==> src/rtl/fifo_rd_stream_if.sv <==
// fifo_rd_stream_if: FIFO read port plus downstream valid/ready stream bundle.
interface fifo_rd_stream_if #(
  parameter int DATA_WIDTH = 32,
  parameter int LVL_W      = 2
);
  logic                  en;
  logic                  fifo_r_en;
  logic [DATA_WIDTH-1:0] fifo_data_out;
  logic                  fifo_empty;
  logic                  m_valid;
  logic                  m_ready;
  logic [DATA_WIDTH-1:0] m_data;
  logic [LVL_W-1:0]      buf_level;
  modport master (
    input  en, fifo_data_out, fifo_empty, m_ready,
    output fifo_r_en, m_valid, m_data, buf_level
  );
  modport slave (
    output en, fifo_data_out, fifo_empty, m_ready,
    input  fifo_r_en, m_valid, m_data, buf_level
  );
endinterface

==> src/rtl/fifo_rd_stream_adapter.sv <==
// fifo_rd_stream_adapter: drains a 1-cycle-latency FIFO read port into a valid/ready stream
// through a credit-controlled circular skid buffer.
module fifo_rd_stream_adapter #(
  parameter int DATA_WIDTH = 32,
  parameter int BUF_DEPTH  = 3,
  parameter int LVL_W      = 2
) (
  input logic              clk,
  input logic              rst_n,
  fifo_rd_stream_if.master bus
);
  localparam int PW = BUF_DEPTH > 1 ? $clog2(BUF_DEPTH) : 1;
  localparam logic [PW-1:0]  LAST  = PW'(BUF_DEPTH - 1);
  localparam logic [LVL_W:0] DEPTH = (LVL_W + 1)'(BUF_DEPTH);
  logic [DATA_WIDTH-1:0] buf_q [BUF_DEPTH];
  logic [PW-1:0]         wr_ptr_q, wr_ptr_d, rd_ptr_q, rd_ptr_d;
  logic [LVL_W-1:0]      count_q, count_d;
  logic                  inflight_q, pop;
  // Credit counts the in-flight word so an arriving word always has a free slot.
  assign bus.fifo_r_en = rst_n && bus.en && !bus.fifo_empty &&
                         (({1'b0, count_q} + (LVL_W + 1)'(inflight_q)) < DEPTH);
  assign bus.m_valid   = count_q != '0;
  assign bus.m_data    = buf_q[rd_ptr_q];
  assign bus.buf_level = count_q;
  always_comb begin
    pop      = bus.m_valid && bus.m_ready;
    wr_ptr_d = !inflight_q ? wr_ptr_q : (wr_ptr_q == LAST ? '0 : wr_ptr_q + 1'b1);
    rd_ptr_d = !pop ? rd_ptr_q : (rd_ptr_q == LAST ? '0 : rd_ptr_q + 1'b1);
    count_d  = count_q + LVL_W'(inflight_q) - LVL_W'(pop);
  end
  always_ff @(posedge clk or negedge rst_n) begin
    if (!rst_n) begin
      wr_ptr_q   <= '0;
      rd_ptr_q   <= '0;
      count_q    <= '0;
      inflight_q <= 1'b0;
      for (int i = 0; i < BUF_DEPTH; i++) buf_q[i] <= '0;
    end else begin
      wr_ptr_q   <= wr_ptr_d;
      rd_ptr_q   <= rd_ptr_d;
      count_q    <= count_d;
      inflight_q <= bus.fifo_r_en;
      if (inflight_q) buf_q[wr_ptr_q] <= bus.fifo_data_out;
    end
  end
  assert property (@(posedge clk) disable iff (!rst_n)
    !(inflight_q && !pop && count_q == DEPTH[LVL_W-1:0]));
endmodule
==> src/flat_wrapper.sv <==
// flat-port wrapper written by rule: the top's interface ports become plain ports
module fifo_rd_stream_adapter_flat 
#(
  parameter int DATA_WIDTH = 32,
  parameter int BUF_DEPTH  = 3,
  parameter int LVL_W      = 2
)
  (clk, rst_n, bus_en, bus_fifo_data_out, bus_fifo_empty, bus_m_ready, bus_fifo_r_en, bus_m_valid, bus_m_data, bus_buf_level);
  fifo_rd_stream_if #(.DATA_WIDTH(DATA_WIDTH), .LVL_W(LVL_W)) bus_i ();
  input logic clk;
  input logic rst_n;
  input wire logic [$bits(bus_i.en)-1:0] bus_en;
  input wire logic [$bits(bus_i.fifo_data_out)-1:0] bus_fifo_data_out;
  input wire logic [$bits(bus_i.fifo_empty)-1:0] bus_fifo_empty;
  input wire logic [$bits(bus_i.m_ready)-1:0] bus_m_ready;
  output wire logic [$bits(bus_i.fifo_r_en)-1:0] bus_fifo_r_en;
  output wire logic [$bits(bus_i.m_valid)-1:0] bus_m_valid;
  output wire logic [$bits(bus_i.m_data)-1:0] bus_m_data;
  output wire logic [$bits(bus_i.buf_level)-1:0] bus_buf_level;
  assign bus_i.en = bus_en;
  assign bus_i.fifo_data_out = bus_fifo_data_out;
  assign bus_i.fifo_empty = bus_fifo_empty;
  assign bus_i.m_ready = bus_m_ready;
  assign bus_fifo_r_en = bus_i.fifo_r_en;
  assign bus_m_valid = bus_i.m_valid;
  assign bus_m_data = bus_i.m_data;
  assign bus_buf_level = bus_i.buf_level;
  fifo_rd_stream_adapter #(.DATA_WIDTH(DATA_WIDTH), .BUF_DEPTH(BUF_DEPTH), .LVL_W(LVL_W)) u_core (.clk(clk), .rst_n(rst_n), .bus(bus_i));
endmodule
==> config.mk <==
export PLATFORM = ihp-sg13g2
export DESIGN_NAME = fifo_rd_stream_adapter_flat
export DESIGN_NICKNAME = d
export VERILOG_FILES = /design/src/rtl/fifo_rd_stream_if.sv /design/src/rtl/fifo_rd_stream_adapter.sv /design/src/flat_wrapper.sv
export SDC_FILE = /design/constraint.sdc
export NUM_CORES = 1
export LEC_CHECK = 0
export ABC_AREA = 1
export BUFFER_PORTS_ARGS = -buffer_cell sg13g2_buf_4
export CAP_MARGIN = 20
export CORE_ASPECT_RATIO = 0.7
export CORE_UTILIZATION = 25
export CTS_CLUSTER_DIAMETER = 40
export DETAILED_ROUTE_END_ITERATION = 6
export PLACE_DENSITY = 0.45
export SYNTH_ARGS = -nofsm -noshare
export SYNTH_HDL_FRONTEND = slang
export SYNTH_SLANG_ARGS = --single-unit
==> constraint.sdc <==
create_clock -name clk -period 0.9 [get_ports clk]
set_input_delay 0.045 -clock clk [delete_from_list [all_inputs] [get_ports clk]]
set_output_delay 0.045 -clock clk [all_outputs]
set_load 0.01 [all_outputs]
======== After elaboration in Yosys (flattened, before gate mapping) ========
Cells that the tools add are included.
operators by class
  equal/unequal tests ..................... 2
  divide/modulo/power cells ............... 0
  $lt $le $gt $ge ......................... 4
  multipliers ............................. 0
  multiplexer cells ....................... 8
  add/subtract/negate cells ............... 5
  shifts and indexed selects .............. 0
  bitwise logic cells ..................... 2
  reduce and logical (&&, ||, !) cells .... 7
operators by type and width
  cell                   number
  $bwmux W96             1
  $mux W32               3
  $bmux W32 S2           1
  $demux W32 S2          1
  $ge A3 B3 Y1 const B   2
  $not A2 Y3             2
  $logic_and A1 B1 Y1    5
  $add A2 B1 Y2 const B  2
  $eq A2 B2 Y1 const B   2
  $mux W2                2
  $add A2 B1 Y3          1
  $lt A3 B1 Y1 const B   1
  $lt A3 B2 Y1 const B   1
  $add A2 B1 Y2          1
  $reduce_bool A2 Y1     1
  $sub A2 B1 Y2          1
  $logic_not A1 Y1       1
storage, ports and cells
  input port bits ......................... 37
  memories kept ........................... 0
  memory bits (writable) .................. 0
  latch bits .............................. 0
  bits in read-only memories .............. 0
  output and inout bits ................... 36
  register bits ........................... 103
  word-level logic and storage cells ...... 35

======== Depth between registers and ports, before layout ========
Gate-level depths: netlist of run 1.
  depth in word-level cells ............... 6
  mapped depth ............................ 6
  gate-level depth less buffers ........... 6

======== Worst setup path before layout of run 1 ========
Ideal clock, no wire load.
  kind .................................... flip-flop to flip-flop
  start point ............................. reg u_core.inflight_q
  end point ............................... reg u_core.buf_q[11] (netlist name)
  data required time ...................... 0.772 ns
  arrival ................................. 0.623 ns
  path buffers ............................ 2
  cell stages (with the launch flop) ...... 5
  slack ................................... 0.149 ns
  cells stage by stage .................... dfrbpq_1 > nand3_1 > buf_2 > buf_2 > o21ai_1
RTL lines
  element                          RTL line                      text
  from (decl)                      fifo_rd_stream_adapter.sv:18  logic inflight_q, pop;
  from (signal assigned)           fifo_rd_stream_adapter.sv:42  inflight_q <= bus.fifo_r_en;
  to (signal, indexed assignment)  fifo_rd_stream_adapter.sv:43  if (inflight_q) buf_q[wr_ptr_q] <= bus.fifo_data_out;
  to (decl)                        fifo_rd_stream_adapter.sv:15  logic [DATA_WIDTH-1:0] buf_q [BUF_DEPTH];

======== Worst setup path after layout of run 1 ========
  start point ............................. reg u_core.rd_ptr_q[0]
  end point ............................... out bus_m_data[28]
between the ends
  cells in the longest elaborated chain, start to end .. 4
ends and longest elaborated chain
  element                                      RTL line                      text
  from (decl)                                  fifo_rd_stream_adapter.sv:16  logic [PW-1:0] wr_ptr_q, wr_ptr_d, rd_ptr_q, rd_ptr_d;
  from (signal assigned)                       fifo_rd_stream_adapter.sv:40  rd_ptr_q <= rd_ptr_d;
  $not A2 Y3 (implied by the code)             fifo_rd_stream_adapter.sv:23  assign bus.m_data = buf_q[rd_ptr_q];
  $bmux W32 S2                                 fifo_rd_stream_adapter.sv:23
  $mux W32 (implied by the code) (2 in a row)  fifo_rd_stream_adapter.sv:23
  to (decl)                                    flat_wrapper.sv:18            output wire logic [$bits(bus_i.m_data)-1:0] bus_m_data;
Every way passes these cells. The select of a mux whose other input is x is not followed.

==> results.txt, run 1 <==
----------------------------------------------------
[Timing]
  Total Neg Setup Slack ... -8.25 ns
  Transition time of the tightest slew-check pin ... 0.237 ns
  Final critical path time including I/O delays and setup ... between 1 and 1.5 ns
  Worst-case headroom to the max-slew limit ... 90.5%
  Max-fanout violation count ... 1
  Final setup skew ... 0.00372 ns
  Final Hold Fails ... 0
  Max frequency ... about 830 MHz
  Final setup fails ... 34
  Final Hold Slack ... approximately 0.031 ns
  Final Max Slew Viols ... 0
  Worst setup margin ... -0.302 ns
  Final worst path period share ... 134%
  Setup repair after global routing missed its margin ... yes

[Power and ir drop]
  Leak pwr ... 1390 nW
  Maximum resistive drop on vdd ... 0.0456 V
  Power density over cell area ... 1650 nW/um^2

[Run]
  Max capacitance violation total ... 0

[Status]
  Violated checks ... max-fanout violations, negative setup slack
  Result of the run ... finished with violations

[Worst setup path]
  Worst setup path category ... reg2out
  Crit end category ... primary output
  Kind of start point of the critical path ... flip-flop
  CP arrival ... 1.16 ns
  Required time at the worst-slack endpoint ... around 0.85 ns
  Worst-path maximum fanout ... 8

[Drt]
  Highest routing layer actually used ... Metal4
  Wire per inst ... 25.8 microns
  Vias per inst ... 5.48
  Number of DRC markers after the initial detailed-route iteration ... 151
  Detailed-routed wire length on Metal4 ... 103 microns
  Drt drc ... 0
  Number of optimization iterations in the first detailed-route pass ... 4
  Metal3 Wirelength ... 9260 microns
  Vias post-DR ... 3986
  Antenna-violating nets left ... 0
  Routed Metal2 length ... 9400 microns
  Detailed Route WL ... 18800 microns

[Floorplan]
  Number of top-level design ports ... 73
  Area of the core ... 33000 sq um
  Initial Utilization ... roughly a quarter
  Die area ... about 48000 sq um
  Height of the die ... 188 microns
  Die outline width ... 254 microns
  Num tapcells ... 0
  FP Rows ... 40

[Final layout]
  Count of inserted antenna diode cells ... 0
  Area Overhead vs Synth ... 49.5%
  Most common cell after layout, fill and taps aside ... nand2_1
  Number of cells in the finished layout apart from fillers ... around 730
  Most frequent cells in the layout ... 166 x nand2_1, 100 x o21ai_1, 100 x dfrbpq_1
  Ratio of cells with drive above 1 in the final layout ... 28.8%
  Layout net count ... 758

[Logic synthesis]
  Mean post-synth cell area ... 16.1 sq um
  Number of warnings issued by yosys ... 1
  Syn_nets ... 556
  Mapped Area ... between 8000 and 9000 sq um
  Count of unique library cells instantiated by Yosys ... 14
  Fraction of synthesized cell area taken by the top area cell type ... 60.3%
  Number of synthesized register bits ... 103
  Share of synthesized area occupied by flip-flops and latches ... 60.3%
  Gate count after technology mapping ... 519
  Cell accounting for the most synthesized area ... dfrbpq_1
  Area contributors post-synth ... dfrbpq_1 60%, nand2_1 17%, o21ai_1 11%

[Placed design]
  DP Worst Slack ... -0.0811 ns
  Placed wire-length estimate after detailed placement ... about 14000 microns
  Count of buffers from port buffering ... 72
  GPL Wtd Cong ... 0.476
  Cells after DPL ... 637

[Clocking]
  CTS tree ... built
  Num CTS Buffers ... 17
  Clock slew at reported path FFs ... 0.03 ns
  Clock Tree Root ... buf_8
  Buffers from clock root to sink, at most ... 2
  Clock latency on the worst-skew pair ... 0.30 ns
  H-tree lvl count ... 4
  CTS sink cnt ... 103

[Global routing]
  Aggregate global routing overflow ... 0
  Total routing usage reported by global routing ... 5.22%
  Pin count of the biggest net entering global routing ... 17
  Vias in the first global route ... 4349
  Wire length of the first global-routing pass ... 28700 microns
  Number of antenna violations at the first check in global routing ... 0

[Worst hold path]
  Hold/Removal Path Class ... in2reg

----------------------------------------------------
-- cell usage after synthesis --
master and n:
nand3_1 36, nor3_1 1, buf_1 7, dfrbpq_1 103, buf_4 11, buf_2 12, inv_2 2, a21oi_1 3
o21ai_1 100, nor2_2 3, nand2_1 200, a22oi_1 1, xnor2_1 1, inv_1 39
-- power breakdown --
group	switching, mW	total (mW)	internal, mW
Clock	1.37	4.06	2.69
Sequential	0.817	10.0	9.20
Combinational	2.92	6.57	3.65
-- state kept, by name, summed over array words and instances, names as in the netlist --
| signal | flops |
|---|---|
| u_core.inflight_q | 1 |
| u_core.buf_q | 96 |
| u_core.wr_ptr_q | 2 |
| u_core.rd_ptr_q | 2 |
| u_core.bus.buf_level | 2 |
-- stage by stage --
step | cell area [sq um] | utilization [%] | total power, mW
finish | 12500 | 37.9 | 20.6
global route | 12500 | 37.9 | 21.7
CTS | 11600 | 35.1 | 20.2
detailed placement | 9880 | 29.9 | 15.4
global placement | 9870 | 29.9 | 15.3
floorplan | 8370 | - | 12.3
-- cell type report --
cell class / count / area (sq um)
Clock buffer: 17 / 749
Timing Repair Buffer: 213 / 3510
Clock inverter: 9 / 49.0
Fill cell: 2077 / 20500
Inverter: 41 / 243
Multi-Input combinational cell: 345 / 2920
Sequential cell: 103 / 5050
-- layer usage --
metal   vias to the layer above  GRT usage [%]
Metal2                     1802           11.1
Metal4                        0          0.118
Metal5                        -              0
Metal3                       24           9.72
Metal1                     2160              -
-- final timing paths --
check / from / end / slack, ns / depth (start not counted)
setup / recovery: u_core.rd_ptr_q[0] / bus_m_data[28] / -0.30 / 8
hold / removal: bus_m_ready / u_core.bus.buf_level[1] / 0.03 / 4
setup reg to reg: u_core.rd_ptr_q[0] / u_core.rd_ptr_q[0] / -0.28 / 13
hold reg to reg: u_core.buf_q[80] / u_core.buf_q[80] / 0.29 / 2
max in group asynchronous: rst_n / u_core.buf_q[30] / 0.50 / 3
min in group asynchronous: rst_n / u_core.buf_q[8] / 0.04 / 2
-- worst max-delay path, cell delays in order, from the launching register on --
cell      delay [ns]
dfrbpq_2        0.20
buf_8           0.08
buf_8           0.07
nor2_2          0.09
buf_8           0.12
buf_1           0.09
nand2_2         0.05
nand3_1         0.07
buf_4           0.11
-- cell families (layout without fill, tap and decap cells) --
group | after synthesis | count (layout) | synth area share, %
AO/OA/AOI/OAI | 104 | 104 | 11.3
XOR/XNOR | 1 | 1 | 0.173
buffers and inverters | 71 | 280 | 6.52
flip-flops | 103 | 103 | 60.3
AND/OR/NAND/NOR | 240 | 240 | 21.7
-- timing repair --
action,in CTS,in global routing
endpoints found under the hold margin,95,0
hold buffers,32,0
pin swaps,20,37
endpoints found under the setup margin,62,112
gates resized for setup,41,113
setup buffers,20,16
No activity file was read; power rests on OpenSTA's default activity.
==> run 2: changes to the inputs <==
--- a/config.mk
+++ b/config.mk
@@ -9,10 +9,11 @@
 export BUFFER_PORTS_ARGS = -buffer_cell sg13g2_buf_4
 export CAP_MARGIN = 20
 export CORE_ASPECT_RATIO = 0.7
-export CORE_UTILIZATION = 25
+export CORE_UTILIZATION = 30
 export CTS_CLUSTER_DIAMETER = 40
 export DETAILED_ROUTE_END_ITERATION = 6
-export PLACE_DENSITY = 0.45
+export PLACE_DENSITY = 0.48
+export SLEW_MARGIN = 25
 export SYNTH_ARGS = -nofsm -noshare
 export SYNTH_HDL_FRONTEND = slang
 export SYNTH_SLANG_ARGS = --single-unit
==> results.txt, run 2 (synthesized netlist as in run 1, its figures left out) <==
----------------------------------------------------
[Worst setup path]
  Worst-path maximum fanout ... 6
  Worst setup path category ... reg2out
  Slowest CP cell ... dfrbpq_2
  Worst R2R Start ... u_core.rd_ptr_q[0]
  R2r setup slk ... -0.17 ns
  Crit path buffers/inverters ... 4
  Cell type with the highest occurrence count on the critical path ... buf_16
  Reg2reg end ... u_core.rd_ptr_q[0]
  Largest stage delay, worst path ... around 0.2 ns
  FF-to-FF path depth ... 11
  Crit end category ... primary output
  Category of cells accounting for the largest share of critical-path delay ... buffers and inverters
  Launch point of the worst path ... u_core.rd_ptr_q[0]
  Required time at the worst-slack endpoint ... approximately 0.85 ns
  Kind of start point of the critical path ... flip-flop
  Cell chain of the critical path ... buf_8, nor2_2, buf_16, buf_16, nand2_2, nand3_1, buf_4
  CP arrival ... 1.09 ns

[Floorplan]
  Die area ... about 41000 sq um
  Height of the die ... 175 microns
  Num tapcells ... 0
  Initial Utilization ... 30.9%
  Area of the core ... 27100 sq um
  Die outline width ... 235 microns
  FP Rows ... 36
  Number of top-level design ports ... 73

[Drt]
  Drt drc ... 0
  Antenna-violating nets left ... 0
  Number of optimization iterations in the first detailed-route pass ... 4
  Metal3 Wirelength ... between 8000 and 9000 microns
  Detailed Route WL ... 18200 microns
  Routed Metal2 length ... 9320 microns
  Vias per inst ... 5.57
  Detailed-routed wire length on Metal4 ... 122 microns
  Wire per inst ... around 25 microns
  Vias post-DR ... ~4100
  Number of DRC markers after the initial detailed-route iteration ... around 140

[Status]
  Violated checks ... max-fanout violations, negative setup slack
  Result of the run ... finished with violations

[Timing]
  Final critical path time including I/O delays and setup ... 1.14 ns
  Worst setup margin ... -0.237 ns
  Max frequency ... between 800 and 900 MHz
  Final Hold Slack ... 0.0137 ns
  Final Max Slew Viols ... 0
  Transition time of the tightest slew-check pin ... 0.232 ns
  Max-fanout violation count ... 1
  Final setup skew ... 0.00334 ns
  Total Neg Setup Slack ... -7.10 ns
  Final setup fails ... 34
  Setup repair after global routing missed its margin ... yes
  Worst-case headroom to the max-slew limit ... 90.7%
  Final Hold Fails ... 0
  Final worst path period share ... 126%

[Worst hold path]
  Worst min-delay path startpoint ... bus_m_ready
  Hold/Removal Path Class ... in2reg
  Count of cells along the worst hold path ... 4
  Terminating pin of the worst hold path ... u_core.bus.buf_level[1]

[Run]
  Max capacitance violation total ... 0

[Power and ir drop]
  Leak pwr ... 1010 nW
  Maximum resistive drop on vdd ... ~0.045 V
  Power density over cell area ... 1660 nW/um^2

[Final layout]
  Non-Filler Cell Area, Final ... approximately 13000 sq um
  Count of inserted antenna diode cells ... 0
  Most frequent cells in the layout ... 139 x nand2_1, 100 x o21ai_1, 100 x dfrbpq_1
  Layout net count ... 760
  Ratio of cells with drive above 1 in the final layout ... 33.4%
  Most common cell after layout, fill and taps aside ... nand2_1
  Flip-flop count of the largest register, all copies and words added ... 96
  Register with the most flip-flops ... u_core.buf_q
  Area Overhead vs Synth ... 54.5%

[Global routing]
  Wire length of the first global-routing pass ... around 29000 microns
  Aggregate global routing overflow ... 0
  Number of antenna violations at the first check in global routing ... 0
  Total routing usage reported by global routing ... 6.00%
  Pin count of the biggest net entering global routing ... 17
  Vias in the first global route ... 4376

[Placed design]
  GPL Wtd Cong ... between 0.4 and 0.5
  Area after DPL ... 10000 sq um
  Placed wire-length estimate after detailed placement ... 13400 microns
  Count of buffers from port buffering ... 72

[Clocking]
  Clock Tree Root ... buf_8
  Buffers from clock root to sink, at most ... 2
  CTS sink cnt ... 103
  CTS tree ... built
  Clock latency on the worst-skew pair ... 0.30 ns
  H-tree lvl count ... 4
  Num CTS Buffers ... 17
  Clock slew at reported path FFs ... 0.03 ns

----------------------------------------------------
[run 2: timing repair]
action,CTS,global route
endpoints found under the setup margin,56,109
hold buffers,33,0
setup buffers,32,8
pin swaps,29,41
gates resized for setup,70,111
hold endpoints to repair,97,0
[run 2: worst max path at each step]
stage / endpoint / slack [ns] / cells after the start
finish: bus_m_data[28] / -0.24 / 7
global route: bus_m_data[27] / -0.33 / 7
CTS: bus_m_data[27] / -0.22 / 7
detailed placement: u_core.buf_q[25] / -0.02 / 4
global placement: u_core.buf_q[18] / 0.003 / 4
floorplan: u_core.buf_q[11] / 0.15 / 4
[run 2: cell type report]
type | count | area (sq um)
clock buffer | 17 | 749
clock inverter | 9 | 49.0
fill | 1561 | 14200
inverter | 41 | 247
multi-input combinational | 345 | 3010
sequential | 103 | 5050
timing repair buffer | 215 | 3820
[run 2: per-stage QoR]
step                std cells  total power, mW  util [%]  setup slack (ns)
floorplan                 519             12.3         -             0.149
global placement          635             15.6      37.0           0.00256
detailed placement        635             15.7      37.0           -0.0227
CTS                       725             20.9      44.3            -0.216
global route              730             22.6      47.7            -0.327
finish                    730             21.4      47.7            -0.237
[run 2: power by group]
group,switching [mW],internal (mW)
Sequential,0.882,9.20
Combinational,3.06,4.22
Clock,1.37,2.69
Total,5.31,16.1
[run 2: tightest hold or removal path, stage by stage]
cell and delay [ns]:
buf_4 0.07, a21oi_1 0.08, nand2_1 0.04, nand2_1 0.04
[run 2: metal layers]
layer	part of all wire, %	global-route usage, %
Metal2	51	13.3
Metal3	48	10.8
Metal4	0.67	0
Metal5	0	0
==> run 3: changes to the inputs <==
--- a/config.mk
+++ b/config.mk
@@ -12,6 +12,7 @@
 export CORE_UTILIZATION = 30
 export CTS_CLUSTER_DIAMETER = 40
 export DETAILED_ROUTE_END_ITERATION = 6
+export HOLD_SLACK_MARGIN = 0.03
 export PLACE_DENSITY = 0.48
 export SLEW_MARGIN = 25
 export SYNTH_ARGS = -nofsm -noshare
==> constraint.sdc (replaced) <==
create_clock -name clk -period 0.9 [get_ports clk]
set_input_delay 0.09 -clock clk [delete_from_list [all_inputs] [get_ports clk]]
set_output_delay 0.09 -clock clk [all_outputs]
set_load 0.01 [all_outputs]
==> results.txt, run 3 (synthesized netlist as in run 1, its figures left out) <==
----------------------------------------------------
[Placed design]
  Count of buffers from port buffering ... 72
  Area after DPL ... 9990 sq um
  Placed wire-length estimate after detailed placement ... between 10000 and 15000 microns
  GPL Wtd Cong ... just under 0.5
  Cells after DPL ... 638

[Drt]
  Drt drc ... 0
  Antenna-violating nets left ... 0
  Number of DRC markers after the initial detailed-route iteration ... 140
  Detailed Route WL ... 18200 microns
  Number of optimization iterations in the first detailed-route pass ... 4
  Wire per inst ... around 25 microns
  Vias post-DR ... 3978
  Vias per inst ... between 5 and 6

[Worst setup path]
  R2r setup slk ... -0.25 ns
  Required time at the worst-slack endpoint ... just over 0.8 ns
  Crit end category ... primary output
  FF-to-FF path depth ... 12
  CP arrival ... roughly 1.1 ns
  Reg2reg end ... u_core.rd_ptr_q[0]
  Worst setup path category ... reg2out
  Worst-path maximum fanout ... 5
  Kind of start point of the critical path ... flip-flop
  Worst R2R Start ... u_core.rd_ptr_q[0]

[Timing]
  Worst-case headroom to the max-slew limit ... 90.1%
  Transition time of the tightest slew-check pin ... 0.248 ns
  Max frequency ... ~840 MHz
  Final critical path time including I/O delays and setup ... 1.18 ns
  Total Neg Setup Slack ... -8.33 ns
  Final Max Slew Viols ... 0
  Worst setup margin ... -0.284 ns
  Setup repair after global routing missed its margin ... yes
  Final setup skew ... 0.00228 ns
  Final setup fails ... 46
  Final worst path period share ... 132%
  Final Hold Fails ... 0
  Final Hold Slack ... 0.0686 ns
  Max-fanout violation count ... 1

[Power and ir drop]
  Power share of the clock group ... just under 20%
  Power density over cell area ... 1680 nW/um^2
  Sequential fraction of design power ... a little under half
  Maximum resistive drop on vdd ... between 0.03 and 0.04 V
  Combinational group share of total power ... between 30% and 40%
  Post-route total power ... roughly 21 mW
  Psw ... about 5 mW
  Internal power consumption ... 15.8 mW
  Switching share of power ... 24.6%
  Leak pwr ... slightly above 1000 nW

[Clocking]
  Clock slew at reported path FFs ... 0.03 ns
  Buffers from clock root to sink, at most ... 2
  CTS sink cnt ... approximately 100
  Num CTS Buffers ... 17
  CTS tree ... built
  Clock Tree Root ... buf_8
  H-tree lvl count ... 4
  Clock latency on the worst-skew pair ... 0.30 ns

[Final layout]
  Area Overhead vs Synth ... 48.6%
  Most common cell after layout, fill and taps aside ... nand2_1
  Most frequent cells in the layout ... 161 x nand2_1, 100 x o21ai_1, 100 x dfrbpq_1
  Number of cells in the finished layout apart from fillers ... 731
  Ratio of cells with drive above 1 in the final layout ... 30.2%
  Register with the most flip-flops ... u_core.buf_q
  Non-Filler Cell Area, Final ... 12400 sq um
  Flip-flop count of the largest register, all copies and words added ... 96
  Layout net count ... 761
  Count of inserted antenna diode cells ... 0

[Worst hold path]
  Terminating pin of the worst hold path ... u_core.bus.buf_level[1]
  Worst min-delay path startpoint ... bus_m_ready
  Hold/Removal Path Class ... in2reg
  Count of cells along the worst hold path ... 4

[Floorplan]
  Initial Utilization ... 30.9%
  Area of the core ... 27100 sq um
  FP Rows ... 36
  Height of the die ... 175 microns
  Num tapcells ... 0
  Die area ... 41000 sq um
  Number of top-level design ports ... 73
  Die outline width ... ~230 microns

[Status]
  Violated checks ... max-fanout violations, negative setup slack
  Result of the run ... finished with violations

[Global routing]
  Number of antenna violations at the first check in global routing ... 0
  Vias in the first global route ... 4312
  Aggregate global routing overflow ... 0
  Wire length of the first global-routing pass ... 28200 microns
  Total routing usage reported by global routing ... under 10%
  Pin count of the biggest net entering global routing ... 17

[Run]
  Max capacitance violation total ... 0

----------------------------------------------------
==> run 3: cell count changes in the layout (fill, tap and decap cells not counted) <==
cell	delta
buf_2	+13
nand2_1	+22
buf_8	-1
buf_16	-11
buf_4	-1
buf_1	+1
nand2_2	-22
inv_2	-1
inv_1	+1
==> run 3: repair_timing <==
action                                 in CTS  in global routing
endpoints found under the hold margin      93                  0
pin swaps                                  25                 35
setup endpoints to repair                  68                 73
resized for setup                          31                105
setup buffers                              17                 18
hold buffers                               33                  0
==> run 3: metrics by stage <==
stage          setup WS [ns]  utilization [%]
4_1_cts               -0.261             43.0
3_5_place_dp         -0.0513             36.8
5_1_grt               -0.362             45.9
2_1_floorplan          0.149                -
6_report              -0.284             45.9
3_3_place_gp         0.00396             36.8
==> run 3: cell type report <==
type / instances / area [sq um]
clock inverter: 9 / 49.0
multi-input combinational: 345 / 2930
sequential: 103 / 5050
fill: 1593 / 14700
clock buffer: 17 / 749
inverter: 41 / 245
timing repair buffer: 216 / 3410
==> run 3: worst max path at each step <==
stage	start	endpoint	slack (ns)	cells after the start
5_1_grt	u_core.rd_ptr_q[0]	bus_m_data[10]	-0.36	7
2_1_floorplan	u_core.inflight_q	u_core.buf_q[11]	0.15	4
3_5_place_dp	u_core.inflight_q	u_core.buf_q[19]	-0.05	4
6_report	u_core.rd_ptr_q[0]	bus_m_data[10]	-0.28	7
3_3_place_gp	u_core.inflight_q	u_core.buf_q[18]	0.004	4
4_1_cts	u_core.rd_ptr_q[0]	bus_m_data[10]	-0.26	7
==> run 3: power by group through the flow <==
stage               clock (mW)  combinational [mW]  sequential, mW
floorplan                    0                2.55            9.76
global placement             0                5.58            9.97
detailed placement           0                5.64            9.98
CTS                       4.14                6.23            9.98
global route              4.32                7.55            10.2
finish                    4.07                6.83            10.0
==> run 3: worst max-delay path: stages, from the launching register on <==
cell and delay, ns:
dfrbpq_2 0.20, buf_2 0.08, nor2_2 0.10, buf_8 0.12, buf_2 0.09, nand2_1 0.05, nand3_1 0.05, buf_4 0.10
==> run 3: routing by layer <==
layer   vias to the layer above  wire (microns)  track usage, %
Metal1                     2169               -               -
Metal2                     1789            9480            13.2
Metal3                       20            8690            11.0
Metal4                        0              68               0
Metal5                        -               0               0
